**config.mk**
```make
export PLATFORM = ihp-sg13g2
export DESIGN_NAME = clock_reset_manager
export DESIGN_NICKNAME = d
export VERILOG_FILES = /design/src/rtl/clock_reset_pkg.sv /design/src/rtl/reset_debouncer.sv /design/src/rtl/clock_reset_manager.sv
export SDC_FILE = /design/constraint.sdc
export NUM_CORES = 1
export LEC_CHECK = 0
export BUFFER_PORTS_ARGS = -buffer_cell sg13g2_buf_1
export CAP_MARGIN = 20
export CORE_AREA = 20 20 83 86
export DETAILED_ROUTE_END_ITERATION = 7
export DIE_AREA = 0 0 103 106
export REMOVE_ABC_BUFFERS = 1
export SLEW_MARGIN = 20
export SYNTH_ARGS = -nofsm -noshare
export SYNTH_HDL_FRONTEND = slang
export SYNTH_HIERARCHICAL = 1
export SYNTH_SLANG_ARGS = --single-unit
```
**constraint.sdc**
```tcl
create_clock -name clk -period 1.08 [get_ports clk]
set_input_delay 0.108 -clock clk [delete_from_list [all_inputs] [get_ports clk]]
set_output_delay 0.108 -clock clk [all_outputs]
set_load 0.01 [all_outputs]
```
**src/rtl/clock_reset_pkg.sv**
```systemverilog
`default_nettype none
// ============================================================================
//  Module   : clock_reset_pkg
//  Purpose  : Shared state encoding and helpers for clock_reset_manager.
//  Revision : 1.0 - initial release
// ============================================================================
package clock_reset_pkg;

    // Reset sequencer state encoding
    typedef enum logic [1:0] {
        HOLD    = 2'd0,
        STAGGER = 2'd1,
        RUN     = 2'd2
    } state_t;

    // Larger of two integers; sizes the shared hold/stagger counter
    function automatic int max2(input int a, input int b);
        return (a > b) ? a : b;
    endfunction

endpackage
`default_nettype wire

```
**src/rtl/reset_debouncer.sv**
```systemverilog
`default_nettype none
// ============================================================================
//  Module   : reset_debouncer
//  Purpose  : Two-flop synchroniser and saturating low-level debouncer for the
//             asynchronous active-low board reset button.
//  Revision : 1.0 - initial release
// ============================================================================
module reset_debouncer
    import clock_reset_pkg::*;
#(
    parameter int DEBOUNCE = 3
) (
    input  logic clk,
    input  logic reset,
    input  logic ext_reset_n,
    output logic ext_req
);

    localparam int              CW        = $clog2(DEBOUNCE + 1);
    localparam logic [CW-1:0]   C_DEB_MAX = CW'(DEBOUNCE);

    logic          r_sync1;
    logic          r_sync2;
    logic [CW-1:0] r_cnt;

    // Bring the button into the clk domain; idle (released) level is 1
    always_ff @(posedge clk or posedge reset) begin
        if (reset) begin
            r_sync1 <= 1'b1;
            r_sync2 <= 1'b1;
        end else begin
            r_sync1 <= ext_reset_n;
            r_sync2 <= r_sync1;
        end
    end

    // Count consecutive low samples, saturating; any high sample restarts
    always_ff @(posedge clk or posedge reset) begin
        if (reset) begin
            r_cnt <= '0;
        end else if (r_sync2) begin
            r_cnt <= '0;
        end else if (r_cnt != C_DEB_MAX) begin
            r_cnt <= r_cnt + CW'(1);
        end
    end

    assign ext_req = (r_cnt == C_DEB_MAX);

endmodule
`default_nettype wire

```
**src/rtl/clock_reset_manager.sv**
```systemverilog
`default_nettype none
// ============================================================================
//  Module   : clock_reset_manager
//  Purpose  : Integer clock divider (divided clock + enable strobe), boot and
//             request reset stretcher, and staggered release of NUM_RESETS
//             active-high reset outputs.
//  Revision : 1.0 - initial release
// ============================================================================
module clock_reset_manager #(
    parameter int DIV        = 2,
    parameter int CYCLES     = 20,
    parameter int NUM_RESETS = 2,
    parameter int STAGGER    = 4,
    parameter int DEBOUNCE   = 3
) (
    input  logic                  clk,
    input  logic                  reset,
    input  logic                  ext_reset_n,
    input  logic                  soft_reset_req,
    output logic                  clk_div,
    output logic                  clk_en,
    output logic [NUM_RESETS-1:0] reset_o,
    output logic                  ready
);
    import clock_reset_pkg::*;

    localparam int              DW         = $clog2(DIV);
    localparam logic [DW-1:0]   C_DIV_LAST = DW'(DIV - 1);
    localparam logic [DW-1:0]   C_DIV_HALF = DW'(DIV / 2 - 1);

    localparam int              CW         = $clog2(max2(CYCLES, STAGGER) + 1);
    localparam logic [CW-1:0]   C_CYC_LAST = CW'(CYCLES - 1);
    localparam logic [CW-1:0]   C_STG_LAST = CW'(STAGGER - 1);
    localparam int              IW         = $clog2(NUM_RESETS + 1);

    logic [DW-1:0]         r_div_cnt;
    logic                  r_clk_div;
    logic                  r_clk_en;

    state_t                r_state;
    state_t                w_state_nxt;
    logic [CW-1:0]         r_cnt;
    logic [CW-1:0]         w_cnt_nxt;
    logic [IW-1:0]         r_idx;
    logic [IW-1:0]         w_idx_nxt;
    logic [NUM_RESETS-1:0] r_reset_o;
    logic [NUM_RESETS-1:0] w_reset_o_nxt;
    logic                  r_ready;
    logic                  w_ready_nxt;

    logic                  w_ext_req;
    logic                  w_req;

    reset_debouncer #(
        .DEBOUNCE (DEBOUNCE)
    ) u_debouncer (
        .clk         (clk),
        .reset       (reset),
        .ext_reset_n (ext_reset_n),
        .ext_req     (w_ext_req)
    );

    assign w_req = w_ext_req | soft_reset_req;

    // Free-running divider; phase depends only on the block reset
    always_ff @(posedge clk or posedge reset) begin
        if (reset) begin
            r_div_cnt <= '0;
            r_clk_div <= 1'b0;
            r_clk_en  <= 1'b0;
        end else begin
            r_clk_en <= (r_div_cnt == C_DIV_LAST);
            if (r_div_cnt == C_DIV_LAST) begin
                r_div_cnt <= '0;
                r_clk_div <= 1'b0;
            end else begin
                r_div_cnt <= r_div_cnt + DW'(1);
                if (r_div_cnt == C_DIV_HALF) begin
                    r_clk_div <= 1'b1;
                end
            end
        end
    end

    // Sequencer state register
    always_ff @(posedge clk or posedge reset) begin
        if (reset) begin
            r_state   <= HOLD;
            r_cnt     <= '0;
            r_idx     <= IW'(1);
            r_reset_o <= '1;
            r_ready   <= 1'b0;
        end else begin
            r_state   <= w_state_nxt;
            r_cnt     <= w_cnt_nxt;
            r_idx     <= w_idx_nxt;
            r_reset_o <= w_reset_o_nxt;
            r_ready   <= w_ready_nxt;
        end
    end

    // Sequencer next state: any request restarts the hold phase
    always_comb begin
        w_state_nxt   = r_state;
        w_cnt_nxt     = r_cnt;
        w_idx_nxt     = r_idx;
        w_reset_o_nxt = r_reset_o;
        w_ready_nxt   = r_ready;

        if (w_req) begin
            w_state_nxt   = HOLD;
            w_cnt_nxt     = '0;
            w_idx_nxt     = IW'(1);
            w_reset_o_nxt = '1;
            w_ready_nxt   = 1'b0;
        end else begin
            case (r_state)
                HOLD: begin
                    w_reset_o_nxt = '1;
                    w_ready_nxt   = 1'b0;
                    if (r_cnt == C_CYC_LAST) begin
                        w_cnt_nxt        = '0;
                        w_idx_nxt        = IW'(1);
                        w_reset_o_nxt[0] = 1'b0;
                        if (NUM_RESETS == 1) begin
                            w_state_nxt = RUN;
                            w_ready_nxt = 1'b1;
                        end else begin
                            w_state_nxt = clock_reset_pkg::STAGGER;
                        end
                    end else begin
                        w_cnt_nxt = r_cnt + CW'(1);
                    end
                end
                clock_reset_pkg::STAGGER: begin
                    if (r_cnt == C_STG_LAST) begin
                        w_cnt_nxt = '0;
                        for (int i = 0; i < NUM_RESETS; i++) begin
                            if (i == int'(r_idx)) begin
                                w_reset_o_nxt[i] = 1'b0;
                            end
                        end
                        if (int'(r_idx) == NUM_RESETS - 1) begin
                            w_state_nxt = RUN;
                            w_ready_nxt = 1'b1;
                        end else begin
                            w_idx_nxt = r_idx + IW'(1);
                        end
                    end else begin
                        w_cnt_nxt = r_cnt + CW'(1);
                    end
                end
                RUN: begin
                    w_reset_o_nxt = '0;
                    w_ready_nxt   = 1'b1;
                end
                default: begin
                    w_state_nxt   = HOLD;
                    w_cnt_nxt     = '0;
                    w_reset_o_nxt = '1;
                    w_ready_nxt   = 1'b0;
                end
            endcase
        end
    end

    assign clk_div = r_clk_div;
    assign clk_en  = r_clk_en;
    assign reset_o = r_reset_o;
    assign ready   = r_ready;

endmodule
`default_nettype wire

```
==> qor.log, run 1 <==
INFO  run_status     status=completed
INFO  synth          postSynthRegisterBits=18
INFO  global_route   grt_util_metal2=0.08920
INFO  critical_path  timing.critical_path.from_type=flop
INFO  sta            timing_worst_slew_pin_value=0.2292ns
INFO  sta            final_max_slew_viol_count=0
INFO  clocking       postCtsHoldBufs=0
INFO  clocking       htree_num_levels=2
INFO  critical_path  crit_type=flop to flop
INFO  floorplanning  die_width=103µm
INFO  sta            hold_ws=0.02331ns
INFO  sta            finalCriticalPeriod=0.8963ns
INFO  final_layout   antenna_cells=0
INFO  clocking       clock-root-buffer=sg13g2_buf_2
INFO  detailed_routing drt_iter0_markers=55
INFO  clocking       tritoncts_clock_tree=done
INFO  clocking       worstSkewPairLatency=0.19ns
INFO  detailed_routing wl_metal3=977µm
INFO  floorplanning  core-area=3774µm²
INFO  final_layout   layoutNonFillerInstCount=110
INFO  critical_path  cp_data_arrival_time=0.95ns
INFO  global_route   metal4_track_utilization_from_global_routing=0
INFO  global_route   busiest_layer=Metal2
INFO  global_route   groute.layer.metal3.usage=0.05168
INFO  min_path       hold_end=u_debouncer/r_sync1
INFO  synth          synth_area_per_cell=16.82µm²
INFO  place          port_buffers=8
INFO  place          gp_weighted_congestion=0.4832
INFO  floorplanning  std_cell_rows=16
INFO  final_layout   finalNetCount=114
INFO  synth          syn-instance-count=93
INFO  global_route   grt_antenna_before_repair=0
INFO  final_layout   utilization=0.4457
INFO  critical_path  critical_path.endpoint_type=flop
INFO  floorplanning  nWellTaps=0
INFO  pwr            leakage=136.3nW
INFO  global_route   globalRouteTotalUtil=0.03381
INFO  critical_path  r2r_start=r_cnt[0]
INFO  detailed_routing detailroute.wirelength.metal4=66µm
INFO  min_path       min-delay-start=ext_reset_n
INFO  sta            finalHoldViolations=0
INFO  sta            setup_viol=0
INFO  sta            drv_fanout=0
INFO  synth          synth.lib_cells_used.distinct=26
INFO  detailed_routing detail-route-antenna-nets=0
INFO  clocking       cts_inserted_buffers=5
INFO  global_route   grt.overflow.total=0
INFO  critical_path  worstReg2RegEnd=r_idx[0]
INFO  clocking       path_clk_slew=0.06ns
INFO  critical_path  timing.reg2reg.worst_path_depth=4
INFO  sta            highest_clock_rate=1.116GHz
INFO  floorplanning  die_h=106µm
INFO  min_path       hold_depth=2
INFO  sta            setup_repair_after_global_routing_missed_its_margin=no
INFO  clocking       cts_setup_buffers=0
INFO  floorplanning  start_util=0.4144
INFO  final_layout   drive_gt1_frac=0.09091
INFO  detailed_routing per_cell_via_count_in_the_routed_design=5.973
INFO  job            count_of_max_cap_constraint_violations=0
INFO  critical_path  worst-r2r-setup-slack=0.18ns
INFO  clocking       cts.repair.resized=0
INFO  place          placedCellCount=103
INFO  critical_path  cp.required=1.13ns
INFO  floorplanning  die-area=10920µm²
INFO  detailed_routing detailed_route_wl=2265µm
INFO  synth          synth_common_cells=sg13g2_dfrbpq_1 (18), sg13g2_a21oi_1 (11), sg13g2_inv_1 (9), sg13g2_nor2_1 (9), sg13g2_o21ai_1 (8)
INFO  global_route   grt_max_degree=9
INFO  sta            timing.max_slew.rel_slack=0.9086
INFO  detailed_routing wl_metal2=1221µm
INFO  clocking       cts_max_path_buffers=2
INFO  sta            fin_worst_skew=0.007079ns
INFO  synth          synth.top_cell.area_share=0.5638
INFO  place          detailed_place_hpwl=1710µm
INFO  detailed_routing vias=657
INFO  sta            finalCritPeriodShare=0.8299
INFO  critical_path  critical_path_peak_fanout=6
INFO  detailed_routing dr.pass1.iters=4
INFO  synth          synth_area_leader_cell=sg13g2_dfrbpq_1
INFO  synth          synth_top_flop_cell=sg13g2_dfrbpq_1
INFO  pwr            vdd_drop_max=2928µV
INFO  min_path       min_path_type=primary input to flop
INFO  global_route   wire_length_of_the_first_global_routing_pass=3945µm
INFO  detailed_routing drc=0
INFO  final_layout   layout-area-overhead-vs-synth=7.541%
INFO  clocking       cts.sinks=18
INFO  synth          synthTopCellsByArea=sg13g2_dfrbpq_1 (56%), sg13g2_a21oi_1 (6.4%), sg13g2_o21ai_1 (4.6%)
INFO  pwr            power-per-cell-area=720.0nW/µm²
INFO  detailed_routing post_drt_wl_per_cell=20.59µm
INFO  synth          syn-cell-area=1564µm²
INFO  global_route   number_of_global_route_vias_before_repair=694
INFO  synth          yosysMostFrequentCell=sg13g2_dfrbpq_1
INFO  synth          synthesis.yosys.warnings=4
INFO  sta            final.setup.tns=0ns
INFO  pwr            finalPower=1.211mW
INFO  synth          yosysSeqAreaShare=0.5638
INFO  floorplanning  top_level_ports=9
## cells by family (layout without fill, tap and decap cells)
kind of cell	Yosys count	count (layout)	share of synthesized area
simple gates	40	40	0.2343
flops	18	18	0.5638
xor+xnor	2	2	0.01856
compound gates	21	21	0.1264
buf+inv	12	29	0.05685
## worst max path at each step
| stage | start | to | depth (start not counted) | slack (ns) |
|---|---|---|---|---|
| CTS | r_cnt[0] | r_idx[0] | 4 | 0.19 |
| floorplan | r_cnt[0] | r_idx[0] | 4 | 0.26 |
| detailed placement | r_cnt[0] | r_idx[0] | 4 | 0.22 |
| finish | r_cnt[0] | r_idx[0] | 4 | 0.18 |
| global route | r_state[0] | r_idx[0] | 3 | 0.09 |
| global placement | r_cnt[0] | r_idx[0] | 4 | 0.23 |
## final cells by class
| type | instances | area, µm² |
|---|---|---|
| clock inverter | 2 | 10.89 |
| fill | 233 | 2092 |
| sequential | 18 | 881.8 |
| clock buffer | 5 | 45.36 |
| timing repair buffer | 13 | 101.6 |
| multi-input combinational | 63 | 593.3 |
| inverter | 9 | 48.99 |
## routing by layer
layer	vias to the layer above	part of all wire
Metal1	357	-
Metal2	287	0.54
Metal3	13	0.43
Metal4	0	0.029
Metal5	-	0
## registers in the layout, indices dropped and copies added, names as in the netlist
register,cells
r_cnt,5
r_idx,2
r_state,2
reset_o,2
u_debouncer/r_cnt,2
clk_en,1
r_div_cnt,1
ready,1
u_debouncer/r_sync1,1
u_debouncer/r_sync2,1
## layout by cell type (no fill, tap or decap), types with 3 or more instances in the layout
cell type        count
sg13g2_a21oi_1      11
sg13g2_and2_1        3
sg13g2_buf_1        12
sg13g2_buf_2         5
sg13g2_dfrbpq_1     18
sg13g2_inv_1        11
sg13g2_nand2_1       5
sg13g2_nand2b_1      5
sg13g2_nor2_1        9
sg13g2_nor3_1        3
sg13g2_o21ai_1       8
## where the power goes
group          total [mW]  switching, mW  internal, mW
clock network       0.244          0.146        0.0975
registers           0.919        0.00904         0.910
logic              0.0481         0.0282        0.0199
## through the flow
step                worst slack, ns  instance area, µm²
floorplan                    0.2614                1524
global placement             0.2263                1626
detailed placement           0.2173                1626
CTS                          0.1897                1682
global route                0.08637                1682
finish                       0.1837                1682
## worst max-delay path, cell delays in order, from the launching register on
cell	delay (ns)
sg13g2_dfrbpq_1	0.24
sg13g2_and2_2	0.14
sg13g2_and2_2	0.12
sg13g2_nand4_1	0.11
sg13g2_a221oi_1	0.15
(Power assumes the default switching activity.)
==> run 2, diff against run 1 <==
--- a/config.mk
+++ b/config.mk
@@ -5,6 +5,7 @@
 export SDC_FILE = /design/constraint.sdc
 export NUM_CORES = 1
 export LEC_CHECK = 0
+export ABC_AREA = 1
 export BUFFER_PORTS_ARGS = -buffer_cell sg13g2_buf_1
 export CAP_MARGIN = 20
 export CORE_AREA = 20 20 83 86
==> constraint.sdc (replaced) <==
create_clock -name clk -period 0.9 [get_ports clk]
set_input_delay 0.09 -clock clk [delete_from_list [all_inputs] [get_ports clk]]
set_output_delay 0.09 -clock clk [all_outputs]
set_load 0.01 [all_outputs]
==> run 2 against run 1 <==
Effect of this change: the run now ends with negative setup slack unresolved; via count increased by 8.7%; register-to-register slack got worse by 0.28 ns; count of clock-buffer cells in the layout unchanged; final area increased by 14%; critical path type unchanged; largest power group unchanged.
==> qor.log, run 2 <==
INFO  place          port_buffers=8 [unchanged]
INFO  global_route   grt_antenna_before_repair=0 [unchanged]
INFO  clocking       tritoncts_clock_tree=done
INFO  clocking       htree_num_levels=2 [unchanged]
INFO  floorplanning  std_cell_rows=16 [unchanged]
INFO  synth          postSynthRegisterBits=18 [unchanged]
INFO  clocking       cts_inserted_buffers=5 [unchanged]
INFO  pwr            vdd_drop_max=6441µV [+120%]
INFO  floorplanning  nWellTaps=0 [unchanged]
INFO  detailed_routing dr.pass1.iters=4 [unchanged]
INFO  pwr            power-per-cell-area=874.2nW/µm² [+21%]
INFO  final_layout   layoutNonFillerInstCount=139 [+26%]
INFO  synth          synthTopCellsByArea=sg13g2_dfrbpq_1 (58%), sg13g2_inv_1 (6.4%), sg13g2_nand3_1 (5.3%)
INFO  synth          synth_area_per_cell=15.81µm² [-6.0%]
INFO  sta            setup_repair_after_global_routing_missed_its_margin=yes
INFO  sta            hold_ws=0.1853ns [+0.1620 ns]
INFO  clocking       cts_max_path_buffers=2 [unchanged]
INFO  sta            drv_fanout=0 [unchanged]
INFO  synth          synthesis.yosys.warnings=4 [unchanged]
INFO  critical_path  critical_path_peak_fanout=4 [-2]
INFO  final_layout   finalNetCount=143 [+25%]
INFO  sta            final_max_slew_viol_count=0 [unchanged]
INFO  detailed_routing detail-route-antenna-nets=0 [unchanged]
INFO  sta            finalCriticalPeriod=0.9943ns [+0.09803 ns]
INFO  detailed_routing post_drt_wl_per_cell=18.17µm [-12%]
INFO  floorplanning  top_level_ports=9 [unchanged]
INFO  detailed_routing drt_iter0_markers=73 [+33%]
INFO  synth          yosysSeqAreaShare=0.5752 [+0.01134]
INFO  place          placedInstanceArea=1733µm² [+6.6%]
INFO  min_path       min_path_type=primary input to async pin
INFO  final_layout   most-common-layout-cells=sg13g2_buf_1 (30), sg13g2_inv_1 (19), sg13g2_dfrbpq_1 (17)
INFO  sta            finalHoldViolations=0 [unchanged]
INFO  floorplanning  die_width=103µm [unchanged]
INFO  run_status     violations_in_the_final_reports=negative setup slack
INFO  critical_path  critical_path.endpoint_type=flop
INFO  final_layout   stdcell_area=1916µm² [+14%]
INFO  final_layout   drive_gt1_frac=0.2086 [+0.1177]
INFO  synth          synth.lib_cells_used.distinct=20 [-23%]
INFO  critical_path  timing.reg2reg.worst_path_depth=9 [+5]
INFO  place          placedCellCount=124 [+20%]
INFO  synth          synth.top_cell.area_share=0.5752 [+0.01134]
INFO  sta            final.setup.tns=-0.5279ns [-0.5279 ns]
INFO  critical_path  cp.required=0.98ns [-0.15 ns]
INFO  place          detailed_place_hpwl=1804µm [+5.5%]
INFO  critical_path  r2r_start=u_debouncer/r_cnt[0]
INFO  global_route   wire_length_of_the_first_global_routing_pass=4176µm [+5.9%]
INFO  sta            timing.max_slew.rel_slack=0.9068 [-0.001808]
INFO  synth          synth_top_flop_cell=sg13g2_dfrbpq_1
INFO  final_layout   final.fill_count=232 [-0.43%]
INFO  critical_path  cp_data_arrival_time=1.07ns [+0.12 ns]
INFO  pwr            finalPower=1.675mW [+38%]
INFO  final_layout   layout-area-overhead-vs-synth=24.97%
INFO  sta            fin_worst_skew=0.008818ns [+0.001739 ns]
INFO  global_route   grt_max_degree=7 [-2]
INFO  final_layout   layout.cells.most_common=sg13g2_buf_1
INFO  global_route   grt.overflow.total=0 [unchanged]
INFO  run_status     status=finished with violations
INFO  synth          syn-cell-area=1533µm² [-2.0%]
INFO  floorplanning  die-area=10920µm² [unchanged]
INFO  floorplanning  die_h=106µm [unchanged]
INFO  clocking       worstSkewPairLatency=0.19ns [about the same]
INFO  clocking       path_clk_slew=0.06ns [about the same]
INFO  global_route   number_of_global_route_vias_before_repair=742 [+6.9%]
INFO  sta            highest_clock_rate=1.006GHz [-9.9%]
INFO  critical_path  crit_type=flop to flop
INFO  floorplanning  core-area=3774µm² [unchanged]
INFO  job            count_of_max_cap_constraint_violations=0 [unchanged]
INFO  synth          synth_area_leader_cell=sg13g2_dfrbpq_1
INFO  floorplanning  start_util=0.4062 [-0.008173]
INFO  sta            timing_worst_slew_pin_value=0.2338ns [+0.004535 ns]
INFO  place          gp_weighted_congestion=0.4894 [+1.3%]
INFO  detailed_routing drc=0 [unchanged]
INFO  sta            finalCritPeriodShare=1.105 [+0.2749]
INFO  critical_path  worst_setup_path_startpoint=u_debouncer/r_cnt[0]
INFO  pwr            leakage=123.4nW [-9.5%]
INFO  detailed_routing per_cell_via_count_in_the_routed_design=5.137 [-14%]
INFO  global_route   globalRouteTotalUtil=0.03555 [+0.001734]
INFO  critical_path  timing.critical_path.from_type=flop
INFO  clocking       cts.sinks=18 [unchanged]
INFO  final_layout   antenna_cells=0 [unchanged]
INFO  detailed_routing detailed_route_wl=2526µm [+12%]
INFO  sta            setup_slack=-0.09434ns [-0.2780 ns]
INFO  clocking       clock-root-buffer=sg13g2_buf_2
INFO  sta            setup_viol=11 [+11]
INFO  final_layout   largest_register=r_cnt
INFO  synth          synth_common_cells=sg13g2_dfrbpq_1 (18), sg13g2_inv_1 (18), sg13g2_nand3_1 (9)
INFO  final_layout   largest_reg_flops=5 [unchanged]
INFO  detailed_routing vias=714 [+8.7%]
INFO  synth          syn-instance-count=97 [+4.3%]
run 2: worst paths after layout:
path / endpoint / slack (ns)
setup / recovery: r_cnt[2] / -0.09
hold / removal: u_debouncer/r_cnt[1] / 0.19
setup reg to reg: r_cnt[2] / -0.09
hold reg to reg: u_debouncer/r_sync2 / 0.21
max in group asynchronous: r_idx[1] / 0.47
min in group clk: u_debouncer/r_sync2 / 0.21
run 2: stage by stage:
stage | setup WS (ns) | util
floorplan | -0.04844 | -
global placement | -0.04212 | 0.4591
detailed placement | -0.08301 | 0.4591
CTS | -0.05938 | 0.4817
global route | -0.2040 | 0.5077
finish | -0.09434 | 0.5077
run 2: cells by family after synthesis:
logic type      after synthesis  synth area share
simple gates                 43            0.2533
compound gates               13           0.08163
buf+inv                      23           0.08994
flops                        18            0.5752
run 2: cell type report:
class | instances | area [µm²] | share of cell area
sequential | 18 | 883.6 | 0.4612
multi-input combinational | 56 | 531.6 | 0.2775
timing repair buffer | 36 | 308.4 | 0.1610
inverter | 22 | 136.1 | 0.07102
clock buffer | 5 | 45.36 | 0.02367
clock inverter | 2 | 10.89 | 0.005682
run 2: repair_timing:
action | CTS | global route
setup endpoints to repair | 9 | 12
hold endpoints to repair | 0 | 1
pin swaps | 5 | 5
resized for setup | 3 | 8
setup buffers | 3 | 4
hold buffers | 0 | 1
run 2: routing by layer:
metal	track usage	up-vias	wire length [µm]
Metal4	0	0	54
Metal2	0.08966	294	1458
Metal3	0.05727	16	1013
Metal1	-	404	-
Metal5	0	-	0
run 2: power by group:
group / switching, mW / internal (mW) / total (mW)
combinational: 0.111 / 0.102 / 0.214
clock: 0.178 / 0.117 / 0.296
sequential: 0.0198 / 1.15 / 1.17
run 2: worst max-delay path, stage by stage, from the launching register on:
cell and delay [ns]:
sg13g2_dfrbpq_1 0.19, sg13g2_nand2_2 0.04, sg13g2_inv_2 0.03, sg13g2_nor2_2 0.08, sg13g2_buf_1 0.08, sg13g2_nand3_1 0.09
sg13g2_buf_2 0.12, sg13g2_nand3_1 0.06, sg13g2_nor2b_2 0.11, sg13g2_and2_1 0.08
==> run 3, diff against run 2 <==
==> constraint.sdc (replaced) <==
create_clock -name clk -period 1 [get_ports clk]
set_input_delay 0.1 -clock clk [delete_from_list [all_inputs] [get_ports clk]]
set_output_delay 0.1 -clock clk [all_outputs]
set_load 0.01 [all_outputs]
==> run 3 against run 2 <==
Effect of this change: largest cell class unchanged; critical path type unchanged; clock power decreased by 12%; register-to-register slack better by 0.12 ns; count of clock-buffer cells in the layout did not move; largest power group unchanged; maximum frequency up 2.5%; worst hold slack got worse by 0.17 ns; total power fell by 13%; the run now ends clean; global-route usage fell by 0.12 points.
==> qor.log, run 3 (same netlist as run 2, synthesis figures left out) <==
INFO  run_status     status=completed
INFO  clocking       cts.sinks=18 [unchanged]
INFO  global_route   globalRouteTotalUtil=0.03439 [-0.001156]
INFO  detailed_routing vias=692 [-3.1%]
INFO  pwr            switching_fraction=0.1756 [-0.009250]
INFO  job            count_of_max_cap_constraint_violations=0 [unchanged]
INFO  sta            setup_slack=0.02978ns [+0.1241 ns]
INFO  sta            setup_repair_after_global_routing_missed_its_margin=yes
INFO  floorplanning  start_util=0.4062 [unchanged]
INFO  critical_path  worst_path_largest_cell_delay=0.25ns [+0.06 ns]
INFO  pwr            switching_power_of_the_nets=0.2556mW [-17%]
INFO  final_layout   most-common-layout-cells=sg13g2_buf_1 (20), sg13g2_inv_1 (19), sg13g2_dfrbpq_1 (15)
INFO  floorplanning  std_cell_rows=16 [unchanged]
INFO  floorplanning  die_h=106µm [unchanged]
INFO  sta            timing_worst_slew_pin_value=0.2451ns [+0.01127 ns]
INFO  critical_path  cp_data_arrival_time=1.03ns [-0.04 ns]
INFO  sta            drv_fanout=0 [unchanged]
INFO  detailed_routing detailed_route_wl=2443µm [-3.3%]
INFO  detailed_routing drc=0 [unchanged]
INFO  sta            final_max_slew_viol_count=0 [unchanged]
INFO  global_route   grt_util_metal2=0.09287 [+0.003218]
INFO  global_route   busiest_layer=Metal2
INFO  detailed_routing wl_metal3=1027µm [+1.4%]
INFO  critical_path  buffers_and_inverters_on_the_worst_path=1 [-2]
INFO  final_layout   final.fill_count=234 [+0.86%]
INFO  pwr            clock_power_share=0.179 [+0.003]
INFO  clocking       tritoncts_clock_tree=done
INFO  clocking       cts_max_path_buffers=2 [unchanged]
INFO  sta            timing.max_slew.rel_slack=0.9023 [-0.004496]
INFO  place          port_buffers=8 [unchanged]
INFO  sta            fin_worst_skew=0.003980ns [-0.004838 ns]
INFO  detailed_routing dr.pass1.iters=4 [unchanged]
INFO  clocking       worstSkewPairLatency=0.19ns [about the same]
INFO  final_layout   drive_gt1_frac=0.2362 [+0.02759]
INFO  detailed_routing detailroute.wirelength.metal4=57µm [+5.6%]
INFO  detailed_routing detail-route-antenna-nets=0 [unchanged]
INFO  final_layout   finalNetCount=131 [-8.4%]
INFO  pwr            seqPwrFrac=0.726 [+0.030]
INFO  floorplanning  core-area=3774µm² [unchanged]
INFO  critical_path  critical_path_peak_fanout=5 [+1]
INFO  sta            highest_clock_rate=1.031GHz [+2.5%]
INFO  critical_path  crit_type=flop to flop
INFO  final_layout   layout-area-overhead-vs-synth=17.28%
INFO  clocking       postCtsHoldBufs=0 [unchanged]
INFO  critical_path  cp.required=1.06ns [+0.08 ns]
INFO  sta            finalCriticalPeriod=0.9702ns [-0.02412 ns]
INFO  place          gp_weighted_congestion=0.4875 [-0.39%]
INFO  detailed_routing wl_metal2=1358µm [-6.9%]
INFO  floorplanning  die-area=10920µm² [unchanged]
INFO  floorplanning  nWellTaps=0 [unchanged]
INFO  place          worst_case_setup_slack_after_placement=0.004557ns [+0.08757 ns]
INFO  detailed_routing post_drt_wl_per_cell=19.24µm [+5.9%]
INFO  global_route   groute.layer.metal3.usage=0.05102 [-0.006254]
INFO  clocking       htree_num_levels=2 [unchanged]
INFO  final_layout   largest_register=r_cnt
INFO  pwr            power_report.internal_total=1.200mW [-12%]
INFO  critical_path  timing.critical_path.from_type=flop
INFO  pwr            finalPower=1.456mW [-13%]
INFO  place          detailed_place_hpwl=1805µm [about the same]
INFO  sta            finalHoldViolations=0 [unchanged]
INFO  clocking       cts_inserted_buffers=5 [unchanged]
INFO  final_layout   largest_reg_flops=5 [unchanged]
INFO  global_route   metal4_track_utilization_from_global_routing=0 [unchanged]
INFO  clocking       path_clk_slew=0.06ns [about the same]
INFO  final_layout   antenna_cells=0 [unchanged]
INFO  sta            setup_viol=0 [-11]
INFO  pwr            vdd_drop_max=8425µV [+31%]
INFO  global_route   grt.overflow.total=0 [unchanged]
INFO  floorplanning  top_level_ports=9 [unchanged]
INFO  floorplanning  die_width=103µm [unchanged]
INFO  detailed_routing drt_iter0_markers=74 [+1.4%]
INFO  pwr            share_comb_of_total_power=0.095 [-0.033]
INFO  pwr            leakage=129.4nW [+4.9%]
INFO  pwr            power-per-cell-area=809.6nW/µm² [-7.4%]
INFO  critical_path  crit_slowest_cell=sg13g2_o21ai_1
INFO  critical_path  critical_path.endpoint_type=flop
INFO  final_layout   layout.cells.most_common=sg13g2_buf_1
INFO  min_path       min_path_type=primary input to flop
INFO  global_route   grt_antenna_before_repair=0 [unchanged]
INFO  detailed_routing per_cell_via_count_in_the_routed_design=5.449 [+6.1%]
INFO  clocking       clock-root-buffer=sg13g2_buf_2
INFO  sta            finalCritPeriodShare=0.9702 [-0.1346]
INFO  critical_path  cpLargestDelayFamily=simple AND/OR/NAND/NOR gates
INFO  global_route   number_of_global_route_vias_before_repair=679 [-8.5%]
INFO  critical_path  worstPathCellList=nand2_2 > inv_4 > nand3_1 > o21ai_1 > nand2_2 > o21ai_1
INFO  global_route   grt_max_degree=7 [unchanged]
INFO  global_route   wire_length_of_the_first_global_routing_pass=3924µm [-6.0%]
## run 3: path summary, 6_finish.rpt
| check | slack, ns | to | cells after the start | from |
|---|---|---|---|---|
| setup / recovery | 0.03 | reset_o[1] | 6 | r_cnt[1] |
| min in group asynchronous | 0.17 | r_div_cnt | 2 | reset |
| max in group asynchronous | 0.59 | r_cnt[3] | 3 | reset |
| hold reg to reg | 0.20 | u_debouncer/r_sync2 | 0 | u_debouncer/r_sync1 |
| setup reg to reg | 0.03 | reset_o[1] | 6 | r_cnt[1] |
| hold / removal | 0.01 | u_debouncer/r_sync1 | 2 | ext_reset_n |
## run 3: timing repair
action                                  CTS  global route
pin swaps                                 2             9
setup buffers                             3             6
gates cloned                              0             0
endpoints found under the setup margin    6            10
resized for setup                         0            10
## run 3: power by group through the flow
stage                     combinational, mW  sequential, mW  clock (mW)
after floorplan                      0.0867            1.07           0
after global placement                0.126            1.06           0
after detailed placement              0.134            1.06           0
after CTS                             0.135            1.05       0.268
after global routing                  0.154            1.06       0.297
final                                 0.138            1.06       0.261
## run 3: routing by layer
| layer | up-vias | share of wire |
|---|---|---|
| Metal5 | - | 0 |
| Metal4 | 0 | 0.023 |
| Metal3 | 15 | 0.42 |
| Metal2 | 299 | 0.56 |
| Metal1 | 378 | - |
## run 3: area by class of cell
type	instances	area, µm²	area share
flip-flops and latches	18	887.2	0.4934
multi-input cells	56	531.6	0.2957
repair buffers	24	186.9	0.1039
inverters	22	136.1	0.07568
clock buffers	5	45.36	0.02523
clock inverters	2	10.89	0.006054
## run 3: stage by stage
step	setup TNS [ns]	std cells	utilization	hold WS (ns)	area, µm²
4_1_cts	0	122	0.4582	0.01332	1729
3_3_place_gp	0	112	0.4356	0.1895	1644
2_1_floorplan	0	96	-	0.1508	1526
3_5_place_dp	0	112	0.4356	0.1941	1644
5_1_grt	-0.2831	127	0.4764	0.0009155	1798
6_report	0	127	0.4764	0.01407	1798
